## src/rtl/perf_sampler.sv

```systemverilog
// perf_sampler: command front-end for the perf-counter register block.
// Issues ctrl writes and assembles coherent hi/lo/hi 64-bit snapshots.
module perf_sampler #(
    parameter int unsigned MAX_RETRY = 3
) (
    input  logic        clk_i,
    input  logic        rst_i,
    input  logic        cmd_valid_i,
    output logic        cmd_ready_o,
    input  logic [1:0]  cmd_op_i,
    output logic [7:0]  addr_o,
    output logic [2:0]  wdata_o,
    output logic        w_en_o,
    input  logic [31:0] rdata_i,
    output logic        smp_valid_o,
    input  logic        smp_ready_i,
    output logic [63:0] smp_cycle_o,
    output logic [63:0] smp_insn_o,
    output logic        smp_torn_o
);

    localparam logic [3:0] MAX_R     = 4'(MAX_RETRY);
    localparam logic [1:0] OP_SAMPLE = 2'd3;

    localparam logic [7:0] A_CTRL    = 8'h00;
    localparam logic [7:0] A_CYC_LO  = 8'h04;
    localparam logic [7:0] A_CYC_HI  = 8'h08;
    localparam logic [7:0] A_INSN_LO = 8'h10;
    localparam logic [7:0] A_INSN_HI = 8'h14;

    typedef enum logic [2:0] {
        IDLE,
        WRITE,
        RD_ISSUE,
        RD_CAPT,
        RESULT
    } state_t;

    state_t      state_q;
    logic [2:0]  slot_q;
    logic [3:0]  retry_q;
    logic        torn_q;
    logic [31:0] h1_q;
    logic [31:0] lo_q;
    logic [63:0] cyc_q;

    logic        cmd_fire;
    logic        mismatch;
    logic        do_retry;
    logic [2:0]  slot_next;
    logic [2:0]  slot_back;
    logic [7:0]  addr_next;
    logic [7:0]  addr_back;

    assign cmd_ready_o = (state_q == IDLE) && !smp_valid_o;
    assign cmd_fire    = cmd_valid_i && cmd_ready_o;
    assign mismatch    = (h1_q != rdata_i);
    assign do_retry    = mismatch && (retry_q < MAX_R);
    assign slot_next   = slot_q + 3'd1;
    assign slot_back   = slot_q - 3'd2;

    // Slots 0..2 are the cycle hi/lo/hi triple, 3..5 the insn triple.
    function automatic logic [7:0] slot_addr(input logic [2:0] s);
        logic [7:0] a;
        a = A_CTRL;
        case (s)
            3'd0, 3'd2: a = A_CYC_HI;
            3'd1:       a = A_CYC_LO;
            3'd3, 3'd5: a = A_INSN_HI;
            3'd4:       a = A_INSN_LO;
            default:    a = A_CTRL;
        endcase
        return a;
    endfunction

    assign addr_next = slot_addr(slot_next);
    assign addr_back = slot_addr(slot_back);

    always_ff @(posedge clk_i or posedge rst_i) begin
        if (rst_i) begin
            state_q     <= IDLE;
            slot_q      <= '0;
            retry_q     <= '0;
            torn_q      <= 1'b0;
            h1_q        <= '0;
            lo_q        <= '0;
            cyc_q       <= '0;
            addr_o      <= A_CTRL;
            wdata_o     <= '0;
            w_en_o      <= 1'b0;
            smp_valid_o <= 1'b0;
            smp_cycle_o <= '0;
            smp_insn_o  <= '0;
            smp_torn_o  <= 1'b0;
        end else begin
            unique case (state_q)
                IDLE: begin
                    if (cmd_fire) begin
                        if (cmd_op_i == OP_SAMPLE) begin
                            state_q <= RD_ISSUE;
                            slot_q  <= '0;
                            retry_q <= '0;
                            torn_q  <= 1'b0;
                            addr_o  <= A_CYC_HI;
                        end else begin
                            state_q <= WRITE;
                            addr_o  <= A_CTRL;
                            wdata_o <= {1'b0, cmd_op_i};
                            w_en_o  <= 1'b1;
                        end
                    end
                end
                WRITE: begin
                    w_en_o  <= 1'b0;
                    state_q <= IDLE;
                end
                RD_ISSUE: begin
                    state_q <= RD_CAPT;
                end
                RD_CAPT: begin
                    state_q <= RD_ISSUE;
                    case (slot_q)
                        3'd0, 3'd3: begin
                            h1_q   <= rdata_i;
                            slot_q <= slot_next;
                            addr_o <= addr_next;
                        end
                        3'd1, 3'd4: begin
                            lo_q   <= rdata_i;
                            slot_q <= slot_next;
                            addr_o <= addr_next;
                        end
                        default: begin
                            if (do_retry) begin
                                retry_q <= retry_q + 4'd1;
                                slot_q  <= slot_back;
                                addr_o  <= addr_back;
                            end else if (slot_q == 3'd2) begin
                                retry_q <= '0;
                                torn_q  <= torn_q | mismatch;
                                cyc_q   <= {rdata_i, lo_q};
                                slot_q  <= slot_next;
                                addr_o  <= addr_next;
                            end else begin
                                retry_q     <= '0;
                                state_q     <= RESULT;
                                smp_valid_o <= 1'b1;
                                smp_cycle_o <= cyc_q;
                                smp_insn_o  <= {rdata_i, lo_q};
                                smp_torn_o  <= torn_q | mismatch;
                            end
                        end
                    endcase
                end
                RESULT: begin
                    if (smp_ready_i) begin
                        smp_valid_o <= 1'b0;
                        state_q     <= IDLE;
                    end
                end
                default: state_q <= IDLE;
            endcase
        end
    end

endmodule

```

## config.mk

```make
export PLATFORM = asap7
export DESIGN_NAME = perf_sampler
export DESIGN_NICKNAME = d
export VERILOG_FILES = /design/src/rtl/perf_sampler.sv
export SDC_FILE = /design/constraint.sdc
export NUM_CORES = 1
export LEC_CHECK = 0
export BUFFER_PORTS_ARGS = -buffer_cell BUFx2_ASAP7_75t_R
export CAP_MARGIN = 20
export CORE_MARGIN = 1
export CORE_UTILIZATION = 40
export CORNER = BC
export CTS_CLUSTER_SIZE = 28
export DETAILED_ROUTE_END_ITERATION = 16
export MAX_ROUTING_LAYER = M5
export PLACE_DENSITY = 0.63
export SYNTH_ARGS = -nofsm -noshare
export SYNTH_HDL_FRONTEND = slang
export SYNTH_SLANG_ARGS = --single-unit
```

## constraint.sdc

```tcl
# times in ps, capacitances in fF
create_clock -name clk_i -period 630 [get_ports clk_i]
set_input_delay 0 -clock clk_i [delete_from_list [all_inputs] [get_ports clk_i]]
set_output_delay 0 -clock clk_i [all_outputs]
set_load 5 [all_outputs]
```

==> summary.md, run 1 <==
| Metric | Value |
|---|---|
| Max IR drop VDD | `approximately 1.6 mV` |
| Worst Tran Pin Value | `roughly 370 ps` |
| Area Overhead vs Synth | `26.4%` |
| Slew HR | `-16.9%` |
| Sw Ratio | `26.9%` |
| Routed vias/inst | `about 6.4` |
| Vias in the first global route | `between 10000 and 15000` |
| Hold Vio Cnt, Final | `1` |
| Rows | `78` |
| Drt total wl | `roughly 4200 microns` |
| Simple-gate area share of the yosys netlist | `13.2%` |
| Final ANT Viol Nets | `0` |
| Element type at the critical path end | `flip-flop` |
| CTS tree | `done` |
| Final nets | `approximately 1800` |
| Share of layout cells above drive strength 1 | `between 40% and 50%` |
| Remaining Overflow, GRT | `0` |
| Max-cap violations | `0` |
| Worst setup SP type | `flip-flop` |
| Initial core utilization | `40.5%` |
| Setup Skew | `6.60 ps` |
| # fillers | `2307` |
| Gate Count Post-Synth | `approximately 1100` |
| Fin Setup TNS | `0 ps` |
| Via count | `around 13000` |
| Diodes inserted | `0` |
| Sequential element share of the synthesized area | `between 50% and 60%` |
| Routed wl M4 | `roughly 430 microns` |
| Worst hold slack | `-0.184 ps` |
| P_leak | `127 nW` |
| Wire length on M3 | `slightly below 2000 microns` |
| CTS Sinks | `273` |
| M2 wire length | `roughly 1600 microns` |
| RSZ-0062 raised after global routing | `false` |
| Failing checks | `negative hold slack, max-slew violations` |
| Final Slew Violations | `53` |
| Final number of setup-violating endpoints | `0` |
| Required @ worst endpoint | `691 ps` |
| Fmax | `between 2 and 2.5 GHz` |
| Pre-CTS setup slack | `216 ps` |
| Core box area | `around 450 sq um` |
| Clk pwr share | `between 50 and 60%` |
| Clock Latency Late Sink | `roughly 78 ps` |
| Min Clock Period, post-route | `a little under 500 ps` |
| Initial DRC Count | `between 200 and 300` |
| Clock root cell | `BUFx4` |
| Switching Power | `around 0.00028 W` |
| CTS Buffer Depth | `3` |
| Post-synthesis compound-gate area fraction | `a little under a fifth` |
| CP max FO | `97` |
| GPL Wtd Cong | `between 0.5 and 0.6` |
| Clock transition at path regs | `12 ps` |
| Synth Warn # | `1` |
| Die width | `23.3 microns` |
| Largest net degree at the start of global routing | `slightly below 100` |
| Combinational Power Share | `7.7%` |
| Sequential Power Share | `39.3%` |
| Fin crit share | `78.8%` |
| Area share of xor/xnor cells in the synthesized design | `between 2 and 3%` |
| HP Class | `input port to asynchronous set/reset pin` |
| Adder-Cell Fraction of Synth Area | `0%` |
| Die ar. | `541 sq um` |
| Design Area, Final | `between 200 and 250 sq um` |
| Num CTS Buffers | `31` |
| DRC | `0` |
| First-pass iteration count of the detailed router | `4` |
| DP HPWL | `2560 microns` |
| Synth cell types | `34` |
| P_int | `0.000757 W` |
| Ports | `between 150 and 200` |
| Worst setup margin | `about 130 ps` |
| Input/output buffers | `174` |
| Arrival time at the worst endpoint | `between 500 and 600 ps` |
| H-tree depth | `1` |
| First-pass GRT wire length | `6440 microns` |
| Yosys reg bits | `273` |
| Syn Area/Cell | `around 0.16 sq um` |
| Routed len/inst | `between 2 and 2.5 microns` |
| Setup CP Type | `flip-flop to flip-flop` |
| Status | `finished, violations left` |
| Main combinational cell family by area after synthesis | `compound AO/OA/AOI/OAI gates` |
| Netlist Area Pre-Place | `181 sq um` |
| Overall global routing resource usage | `between 10% and 20%` |
| Power per Cell Area | `4530 nW/um^2` |
| Post-DP Area | `roughly 200 sq um` |
| Die Height | `~23 microns` |
==> area by class of cell <==
type | instances | area, sq um | area share (%)
Clock buffer | 53 | 8.05 | 3.52
Inverter | 153 | 6.72 | 2.94
Sequential cell | 273 | 103 | 45.3
Tap cell | 156 | 4.55 | 1.99
Tie cell | 279 | 12.2 | 5.34
Timing Repair Buffer | 417 | 30.8 | 13.5
Clock inverter | 1 | 0.0729 | 0.0319
Multi-Input combinational cell | 624 | 62.8 | 27.5
==> routing by layer <==
metal	share of wire [%]	vias up	GRT usage [%]
M1	-	4570	-
M2	38	7119	23.2
M3	47	769	18.3
M4	10	151	2.23
M5	3.9	0	2.44
M6	0	0	-
M7	0	-	-
==> metrics by stage <==
| step | util (%) | cells | total power (W) | hold WS (ps) |
|---|---|---|---|---|
| floorplan | - | 1401 | 0.000457 | 4.88 |
| global placement | 45.6 | 1672 | 0.000468 | 21.4 |
| detailed placement | 45.6 | 1672 | 0.000468 | 21.2 |
| CTS | 51.1 | 1955 | 0.00104 | 0.371 |
| global route | 51.2 | 1956 | 0.00107 | 0.878 |
| finish | 51.2 | 1956 | 0.00104 | -0.184 |
==> cell usage after synthesis (all sizes together) <==
cell / count / area share (%)
DFFASRHQN: 273 / 57
OA21: 230 / 13
NAND2: 200 / 9.7
INV: 153 / 3.7
BUF: 72 / 4.3
AO21: 39 / 1.9
AND2: 38 / 1.9
AOI21: 35 / 2.3
XOR2: 32 / 2.9
AND3: 9 / 0.44
AO32: 8 / 0.52
AND4: 7 / 0.40
OAI21: 7 / 0.45
OR3: 5 / 0.24
AND5: 2 / 0.13
OA211: 2 / 0.13
AO221: 1 / 0.081
AO22: 1 / 0.073
AOI22: 1 / 0.081
NAND3: 1 / 0.16
NOR3: 1 / 0.089
OAI22: 1 / 0.081
OR2: 1 / 0.048
OR4: 1 / 0.056
OR5: 1 / 0.064
TIEHI: 1 / 0.024
TIELO: 1 / 0.024
XNOR2: 1 / 0.089
==> worst max-delay path, stage by stage, from the launching register on <==
cell and delay, ps:
DFFASRHQNx1 61, AND3x1 43, AND3x1 93, AND2x4 62
BUFx3 72, NAND2x1 15, OA21x2 17
==> registers in the layout, summed over array words and instances, names as in the netlist <==
signal       cells
addr_o           3
cyc_q           64
h1_q            32
lo_q            32
retry_q          2
slot_q           3
smp_cycle_o     64
smp_insn_o      64
smp_torn_o       1
smp_valid_o      1
state_q          3
torn_q           1
w_en_o           1
wdata_o          2
==> layout by cell type, fill, tap and decap left out, types with 2 or more instances in the layout <==
cell         synthesis  final
BUFx12               0      2
OAI21x1              7      7
INVx1              153    152
AND4x1               7      7
TIELOx1              1      6
BUFx3               27     10
OR3x1                5      4
BUFx8                0     37
AND5x1               2      2
INVx3                0      2
TIEHIx1              1    273
AND3x1               8      8
XOR2x2              24     24
AOI21x1             35     35
AO32x1               8      8
BUFx6f               4      3
NAND2x1            200    200
OA211x2              2      2
DFFASRHQNx1        273    273
OA21x2             230    230
XOR2x1               8      8
AND2x2              37     37
BUFx2               31    415
AO21x1              39     39
BUFx4                0      3
==> timing repair <==
action                                 CTS  global route
setup buffers                            0             0
endpoints found under the hold margin  210             3
resized for setup                        0             0
hold buffers                           229             1
==> worst paths after layout <==
kind | from | end | slack [ps] | cells after the start
min in group clk_i | rdata_i[11] | cyc_q[43] | 5 | 7
max in group asynchronous | rst_i | smp_cycle_o[1] | 539 | 7
worst min register to register | torn_q | torn_q | 40 | 1
worst max register to register | state_q[2] | smp_insn_o[15] | 133 | 6
worst max-delay path | state_q[2] | smp_insn_o[15] | 133 | 6
worst min-delay path | rst_i | cyc_q[57] | -0.2 | 7
==> cells by family (layout without fill, tap and decap cells) <==
| group | Yosys count | in the layout |
|---|---|---|
| AND/OR/NAND/NOR | 266 | 266 |
| AO/OA/AOI/OAI | 325 | 325 |
| XOR/XNOR | 33 | 33 |
| other | 2 | 279 |
| flip-flops | 273 | 273 |
| buffers and inverters | 225 | 624 |
==> power groups by stage <==
stage / Sequential [W] / Combinational (W) / Clock [W]
6_report: 0.000407 / 0.0000796 / 0.000550
5_1_grt: 0.000407 / 0.0000844 / 0.000579
2_1_floorplan: 0.000423 / 0.0000344 / 0
3_5_place_dp: 0.000417 / 0.0000518 / 0
3_3_place_gp: 0.000417 / 0.0000518 / 0
4_1_cts: 0.000407 / 0.0000786 / 0.000555
No activity file was read; power rests on OpenSTA's default activity.
==> inputs of run 2 (changes only) <==
--- a/config.mk
+++ b/config.mk
@@ -5,6 +5,7 @@
 export SDC_FILE = /design/constraint.sdc
 export NUM_CORES = 1
 export LEC_CHECK = 0
+export ABC_AREA = 1
 export BUFFER_PORTS_ARGS = -buffer_cell BUFx2_ASAP7_75t_R
 export CAP_MARGIN = 20
 export CORE_MARGIN = 1
==> constraint.sdc (replaced) <==
# times in ps, capacitances in fF
create_clock -name clk_i -period 500 [get_ports clk_i]
set_input_delay 0 -clock clk_i [delete_from_list [all_inputs] [get_ports clk_i]]
set_output_delay 0 -clock clk_i [all_outputs]
set_load 5 [all_outputs]
==> run 2 against run 1 <==
Net effect:
- the run ends with negative hold slack unresolved
- synthesized cell count up 11%
- clock power grew 19%
- register-to-register slack improved by 8 ps
- setup slack improved by 7.8 ps
- combinational power is 42% higher
- sequential power is 33% higher
- global-route usage down 0.38 points
- final area grew 2.9%
- flip-flop and latch count unchanged
==> summary.md, run 2 <==
| Metric | Value |
|---|---|
| Switching Power | `0.000367 W` |
| CTS Buffer Depth | `3` |
| Asr flop ratio synth | `between 90% and 100%` |
| Commonest non-fill, non-tap cell in the layout | `BUFx2` |
| Clock root cell | `BUFx8` |
| Worst Tran Pin Value | `~230 ps` |
| Initial core utilization | `about two fifths` |
| Ports | `~180` |
| H-tree depth | `1` |
| Largest registers | `cyc_q (64), smp_cycle_o (64), smp_insn_o (64)` |
| Die Height | `approximately 24 microns` |
| Num CTS Buffers | `16` |
| Share of layout cells above drive strength 1 | `between 20% and 30%` |
| Number of cells after detailed placement | `roughly 1800` |
| Core box area | `~470 sq um` |
| Setup CP Type | `flip-flop to flip-flop` |
| Vias in the first global route | `11800` |
| Overall global routing resource usage | `around an eighth` |
| Post-DP Area | `215 sq um` |
| Main combinational cell family by area after synthesis | `simple AND/OR/NAND/NOR gates` |
| Slew HR | `~28%` |
| Syn Area/Cell | `roughly 0.15 sq um` |
| Netlist Area Pre-Place | `around 190 sq um` |
| Leading cell types in the layout, fill and taps excluded | `BUFx2 (354), DFFASRHQNx1 (273), TIEHIx1 (273), NOR2x1 (242), AO21x1 (201)` |
| Area share of xor/xnor cells in the synthesized design | `5.31%` |
| Combinational Power Share | `approximately 8.6%` |
| Area Overhead vs Synth | `23.7%` |
| Top-count cell post-synth | `DFFASRHQNx1` |
| Worst setup SP type | `flip-flop` |
| Sequential Power Share | `41.3%` |
| Post-CTS Hold Buffers | `approximately 180` |
| Wire length on M3 | `between 1500 and 2000 microns` |
| DRC | `0` |
| Main synth FF type | `DFFASRHQNx1` |
| Synth cell types | `28` |
| Arrival time at the worst endpoint | `407 ps` |
| Required @ worst endpoint | `between 500 and 600 ps` |
| Via count | `approximately 13000` |
| Largest net degree at the start of global routing | `91` |
| Initial DRC Count | `342` |
| Postcts setup bufs | `0` |
| Sw Ratio | `~28%` |
| Fmax | `about 2.8 GHz` |
| GPL Wtd Cong | `0.614` |
| DP HPWL | `between 2000 and 3000 microns` |
| RSZ-0062 raised after global routing | `false` |
| First-pass GRT wire length | `6560 microns` |
| Max IR drop VDD | `between 4 and 5 mV` |
| Final nets | `roughly 1900` |
| Final Slew Violations | `0` |
| Hold Vio Cnt, Final | `4` |
| HP Class | `input port to asynchronous set/reset pin` |
| Routed wl M4 | `a little over 400 microns` |
| Clock Latency Late Sink | `about 66 ps` |
| CTS Sinks | `roughly 270` |
| P_leak | `127 nW` |
| Rows | `80` |
| Setup Skew | `between 7 and 8 ps` |
| Pwr Total | `approximately 0.0013 W` |
| M2 wire length | `~1700 microns` |
| Adder-Cell Fraction of Synth Area | `0%` |
| Worst hold slack | `-2.45 ps` |
| Ranking of synthesized cells by area | `DFFASRHQNx1 (54%), NOR2x1 (11%), AO21x1 (9.2%)` |
| Design Area, Final | `235 sq um` |
| Failing checks | `negative hold slack` |
| Power per Cell Area | `approximately 5600 nW/um^2` |
| First-pass iteration count of the detailed router | `4` |
| Sequential element share of the synthesized area | `approximately 54%` |
| Fin crit share | `71.8%` |
| Post-route insts no fill | `about 2000` |
| Diodes inserted | `0` |
| Yosys reg bits | `273` |
| CTS tree | `done` |
| # fillers | `2374` |
| Fin Setup TNS | `0 ps` |
| Share of the synthesized area in the top cell type | `approximately 54%` |
| Clk pwr share | `around 50%` |
| Die ar. | `567 sq um` |
| Gate Count Post-Synth | `between 1000 and 1500` |
| Drt total wl | `4290 microns` |
| Cell taking the most area after synthesis | `DFFASRHQNx1` |
| Worst setup margin | `141 ps` |
| Routed len/inst | `between 2 and 2.5 microns` |
| Post-synthesis compound-gate area fraction | `around 16%` |
| Most frequent cells after synthesis | `DFFASRHQNx1 (273), NOR2x1 (242), AO21x1 (201)` |
| P_int | `approximately 0.00094 W` |
| Synth Warn # | `1` |
| Routed vias/inst | `approximately 6.4` |
| Die width | `between 20 and 25 microns` |
| Final number of setup-violating endpoints | `0` |
| Element type at the critical path end | `flip-flop` |
| Simple-gate area share of the yosys netlist | `16.9%` |
| Clock transition at path regs | `about 15 ps` |
| Pre-CTS setup slack | `153 ps` |
| CP max FO | `34` |
| Final ANT Viol Nets | `0` |
| Min Clock Period, post-route | `around 360 ps` |
| Remaining Overflow, GRT | `0` |
| Status | `finished, violations left` |
| Max-cap violations | `0` |
| Input/output buffers | `approximately 170` |
==> run 2: cell types whose count changed in the layout (fill, tap and decap cells not counted), moves of 7 or more <==
cell / delta
AND2x2: -28
AND4x1: -7
AO21x1: +162
AO32x1: -8
BUFx16f: +14
BUFx2: -61
BUFx8: -28
NAND2x1: -122
NOR2x1: +242
OA21x2: -158
OR4x1: +8
XNOR2x2: +29
XOR2x1: -8
XOR2x2: +9
==> run 2: worst max-delay path, cell delays in order, from the launching register on <==
cell and delay [ps]:
DFFASRHQNx1 51, XNOR2x2 27, NOR2x1 10, NAND2x1 12
NOR2x1 11, NAND2x1 11, OAI21x1 20, NAND2x2 19
BUFx3 32, NOR2x2 51, BUFx6f 37, NOR2x1 13
AO21x1 13
==> run 2: worst paths after layout <==
kind | to | slack [ps] | startpoint | cells after the start
min in group clk_i | h1_q[19] | 2 | rdata_i[19] | 5
setup reg to reg | smp_insn_o[58] | 141 | h1_q[23] | 12
setup / recovery | smp_insn_o[58] | 141 | h1_q[23] | 12
max in group asynchronous | smp_cycle_o[51] | 430 | rst_i | 6
hold / removal | smp_cycle_o[0] | -2 | rst_i | 6
hold reg to reg | cyc_q[12] | 40 | lo_q[12] | 1
==> run 2: layer usage <==
layer	part of all wire, %	global-route usage (%)	up-vias
M5	3.5	2.03	0
M6	0	-	0
M3	46	17.6	720
M7	0	-	-
M4	9.5	1.74	133
M1	-	-	4795
M2	41	23.2	7262
==> run 2: kinds of logic (layout without fill, tap and decap cells) <==
logic type / count (synthesis) / in the layout
xor+xnor: 63 / 63
simple gates: 356 / 356
compound gates: 326 / 326
buf+inv: 226 / 557
flops: 273 / 273
other cells: 2 / 279
==> run 2: power groups by stage <==
stage | combinational (W) | sequential, W | clock (W)
2_1_floorplan | 0.0000605 | 0.000561 | 0
3_3_place_gp | 0.0000851 | 0.000556 | 0
3_5_place_dp | 0.0000851 | 0.000556 | 0
4_1_cts | 0.000112 | 0.000542 | 0.000662
5_1_grt | 0.000120 | 0.000541 | 0.000684
6_report | 0.000113 | 0.000542 | 0.000656
==> run 2: cell type report <==
cell class | count | area [sq um] | area share (%)
well taps | 160 | 4.67 | 1.98
flip-flops and latches | 273 | 103 | 44.0
repair buffers | 369 | 27.6 | 11.7
clock inverters | 4 | 0.598 | 0.254
inverters | 160 | 7.07 | 3.01
multi-input cells | 745 | 73.3 | 31.2
clock buffers | 24 | 6.36 | 2.70
tie cells | 279 | 12.2 | 5.19
==> run 2: stage by stage <==
| step | hold WS, ps | utilization, % |
|---|---|---|
| detailed placement | 17.0 | 45.8 |
| finish | -2.45 | 50.1 |
| floorplan | 2.92 | - |
| global placement | 15.6 | 45.8 |
| global route | 2.07 | 50.1 |
| CTS | 0.0775 | 50.1 |
==> inputs of run 3 (changes only) <==
--- a/config.mk
+++ b/config.mk
@@ -14,7 +14,7 @@
 export CTS_CLUSTER_SIZE = 28
 export DETAILED_ROUTE_END_ITERATION = 16
 export MAX_ROUTING_LAYER = M5
-export PLACE_DENSITY = 0.63
+export PLACE_DENSITY = 0.65
 export SYNTH_ARGS = -nofsm -noshare
 export SYNTH_HDL_FRONTEND = slang
 export SYNTH_SLANG_ARGS = --single-unit
==> constraint.sdc (replaced) <==
# times in ps, capacitances in fF
create_clock -name clk_i -period 320 [get_ports clk_i]
set_input_delay 0 -clock clk_i [delete_from_list [all_inputs] [get_ports clk_i]]
set_output_delay 0 -clock clk_i [all_outputs]
set_load 5 [all_outputs]
==> run 3 against run 2 <==
Net effect:
- the flow now finishes without violations
- largest power group unchanged
- setup slack lost 130 ps
- utilization grew 0.30 points
- first-iteration DRC count shrank 12%
- critical path depth is the same
- non-clock buffer count grew 22
- final area grew 0.59%
- sequential share of layout area shrank 0.26 points
- via count grew 0.45%
==> summary.md, run 3 (synthesis gave the netlist of run 2 again) <==
| Metric | Value |
|---|---|
| Status | `completed` |
| Remaining Overflow, GRT | `0` |
| Rows | `80` |
| FF-to-FF Start | `h1_q[2]` |
| M2 wire length | `1650 microns` |
| Largest registers | `cyc_q (64), smp_cycle_o (64), smp_insn_o (64)` |
| Input/output buffers | `between 150 and 200` |
| Fmax | `approximately 3.2 GHz` |
| Reg2reg path depth | `12` |
| Initial core utilization | `between 40% and 50%` |
| Final number of setup-violating endpoints | `0` |
| Design Area, Final | `between 200 and 250 sq um` |
| Clk pwr share | `about half` |
| Hold Vio Cnt, Final | `0` |
| H-tree depth | `1` |
| Routed vias/inst | `about 6.4` |
| First-pass iteration count of the detailed router | `4` |
| Via count | `13000` |
| Num CTS Buffers | `16` |
| Ports | `around 180` |
| GPL Wtd Cong | `just over 0.6` |
| P_int | `about 0.0014 W` |
| Sequential Power Share | `between 40% and 50%` |
| Setup Skew | `approximately 9.1 ps` |
| CTS Sinks | `273` |
| P_leak | `~130 nW` |
| CTS tree | `done` |
| RSZ-0062 raised after global routing | `false` |
| Drt total wl | `between 4000 and 5000 microns` |
| Routed wl M4 | `423 microns` |
| Vias in the first global route | `approximately 12000` |
| Die ar. | `567 sq um` |
| Worst setup SP type | `flip-flop` |
| Clock root cell | `BUFx8` |
| Routed len/inst | `2.09 microns` |
| Pre-CTS setup slack | `48.8 ps` |
| Post-CTS Hold Buffers | `~190` |
| # fillers | `2395` |
| DP HPWL | `approximately 2800 microns` |
| Die width | `23.8 microns` |
| Worst Tran Pin Value | `152 ps` |
| Setup CP Type | `flip-flop to flip-flop` |
| Diodes inserted | `0` |
| Pwr Total | `slightly below 0.002 W` |
| Commonest non-fill, non-tap cell in the layout | `BUFx2` |
| Postcts setup bufs | `0` |
| Leading cell types in the layout, fill and taps excluded | `BUFx2 (361), DFFASRHQNx1 (273), TIEHIx1 (273), NOR2x1 (242), AO21x1 (201)` |
| Final Util | `50.4%` |
| CTS Buffer Depth | `3` |
| Element type at the critical path end | `flip-flop` |
| Fin Setup TNS | `0 ps` |
| Sw Ratio | `~28%` |
| Worst path slowest cell | `DFFASRHQNx1` |
| Die Height | `about 24 microns` |
| Required @ worst endpoint | `about 370 ps` |
| Capturing point of the worst reg2reg path | `smp_insn_o[55]` |
| Clock transition at path regs | `17 ps` |
| Post-DP Area | `217 sq um` |
| Largest net degree at the start of global routing | `between 60 and 70` |
| Hold path cells | `6` |
| Final ANT Viol Nets | `0` |
| Worst setup margin | `7.81 ps` |
| HP Class | `input port to flip-flop` |
| Min Clock Period, post-route | `approximately 310 ps` |
| Max-cap violations | `0` |
| Share of layout cells above drive strength 1 | `30.5%` |
| Max IR drop VDD | `approximately 6.0 mV` |
| CP Cell Sequence | `XNOR2x2 -> NOR2x1 -> NAND2x1 -> NOR2x1 -> NAND2x1 -> OAI21x1 -> NAND2x2 -> NOR2x2 -> BUFx6f -> NOR2x1 -> AO21x1 -> BUFx2` |
| Final nets | `~1900` |
| Worst path buffer plus inverter count | `2` |
| Overall global routing resource usage | `a little under an eighth` |
| Slew HR | `52.6%` |
| Cell mode on critical path | `NOR2x1` |
| Combinational Power Share | `~8.9%` |
| CTS resizes | `0` |
| Final Slew Violations | `0` |
| Arrival time at the worst endpoint | `roughly 360 ps` |
| First-pass GRT wire length | `around 6500 microns` |
| Crit path max-delay family | `simple AND/OR/NAND/NOR gates` |
| CP max FO | `46` |
| Switching Power | `about 0.00055 W` |
| Initial DRC Count | `301` |
| Area Overhead vs Synth | `24.4%` |
| R2R Setup Slk | `8 ps` |
| DRC | `0` |
| Core box area | `470 sq um` |
| Fin crit share | `around 100%` |
| Power per Cell Area | `8390 nW/um^2` |
| Wire length on M3 | `2010 microns` |
| Hold EP | `h1_q[9]` |
| Clock Latency Late Sink | `67 ps` |
| Worst hold start | `rdata_i[9]` |
| Worst stage delay on the critical path | `52 ps` |
[run 3: changes by cell type in the layout (fill, tap and decap cells not counted), sizes merged]
cell / before / now
BUF: 393 / 413
INV: 163 / 160
[run 3: final cells by class]
| class | count | area, sq um | area share, % |
|---|---|---|---|
| Clock buffer | 22 | 5.90 | 2.49 |
| Tie cell | 279 | 12.2 | 5.16 |
| Timing Repair Buffer | 391 | 29.7 | 12.6 |
| Sequential cell | 273 | 103 | 43.7 |
| Inverter | 160 | 7.07 | 2.99 |
| Tap cell | 160 | 4.67 | 1.97 |
| Multi-Input combinational cell | 745 | 73.3 | 31.0 |
| Clock inverter | 1 | 0.350 | 0.148 |
[run 3: stage by stage]
stage          hold slack [ps]  std cells
5_1_grt                   2.94       2031
6_report                  3.41       2031
2_1_floorplan             2.92       1523
3_3_place_gp              13.2       1822
4_1_cts                   1.49       2031
3_5_place_dp              13.0       1822
[run 3: worst max path at each step]
stage               slack [ps]             end      from  cells after the start
finish                       8  smp_insn_o[55]   h1_q[2]                     12
global route                 9  smp_insn_o[55]   h1_q[5]                     12
global placement            51  smp_insn_o[58]  h1_q[23]                     11
floorplan                   64       addr_o[2]     rst_i                      1
detailed placement          49  smp_insn_o[56]  h1_q[23]                     11
CTS                         32  smp_insn_o[55]   h1_q[3]                     12
[run 3: power groups by stage]
stage          combinational, W  clock (W)  sequential, W
2_1_floorplan         0.0000945          0       0.000876
3_3_place_gp           0.000133          0       0.000868
3_5_place_dp           0.000133          0       0.000868
4_1_cts                0.000176   0.000977       0.000847
5_1_grt                0.000188    0.00101       0.000845
6_report               0.000177   0.000963       0.000846
[run 3: worst min-delay path, stage by stage]
cell    delay (ps)
BUFx2           10
BUFx2           12
BUFx2           12
BUFx2           14
BUFx2           17
OA21x2          17
[run 3: routing by layer]
metal	share of wire [%]	track usage, %
M5	3.6	2.12
M2	39	22.6
M4	10	1.77
M6	0	-
M3	47	17.8
M7	0	-
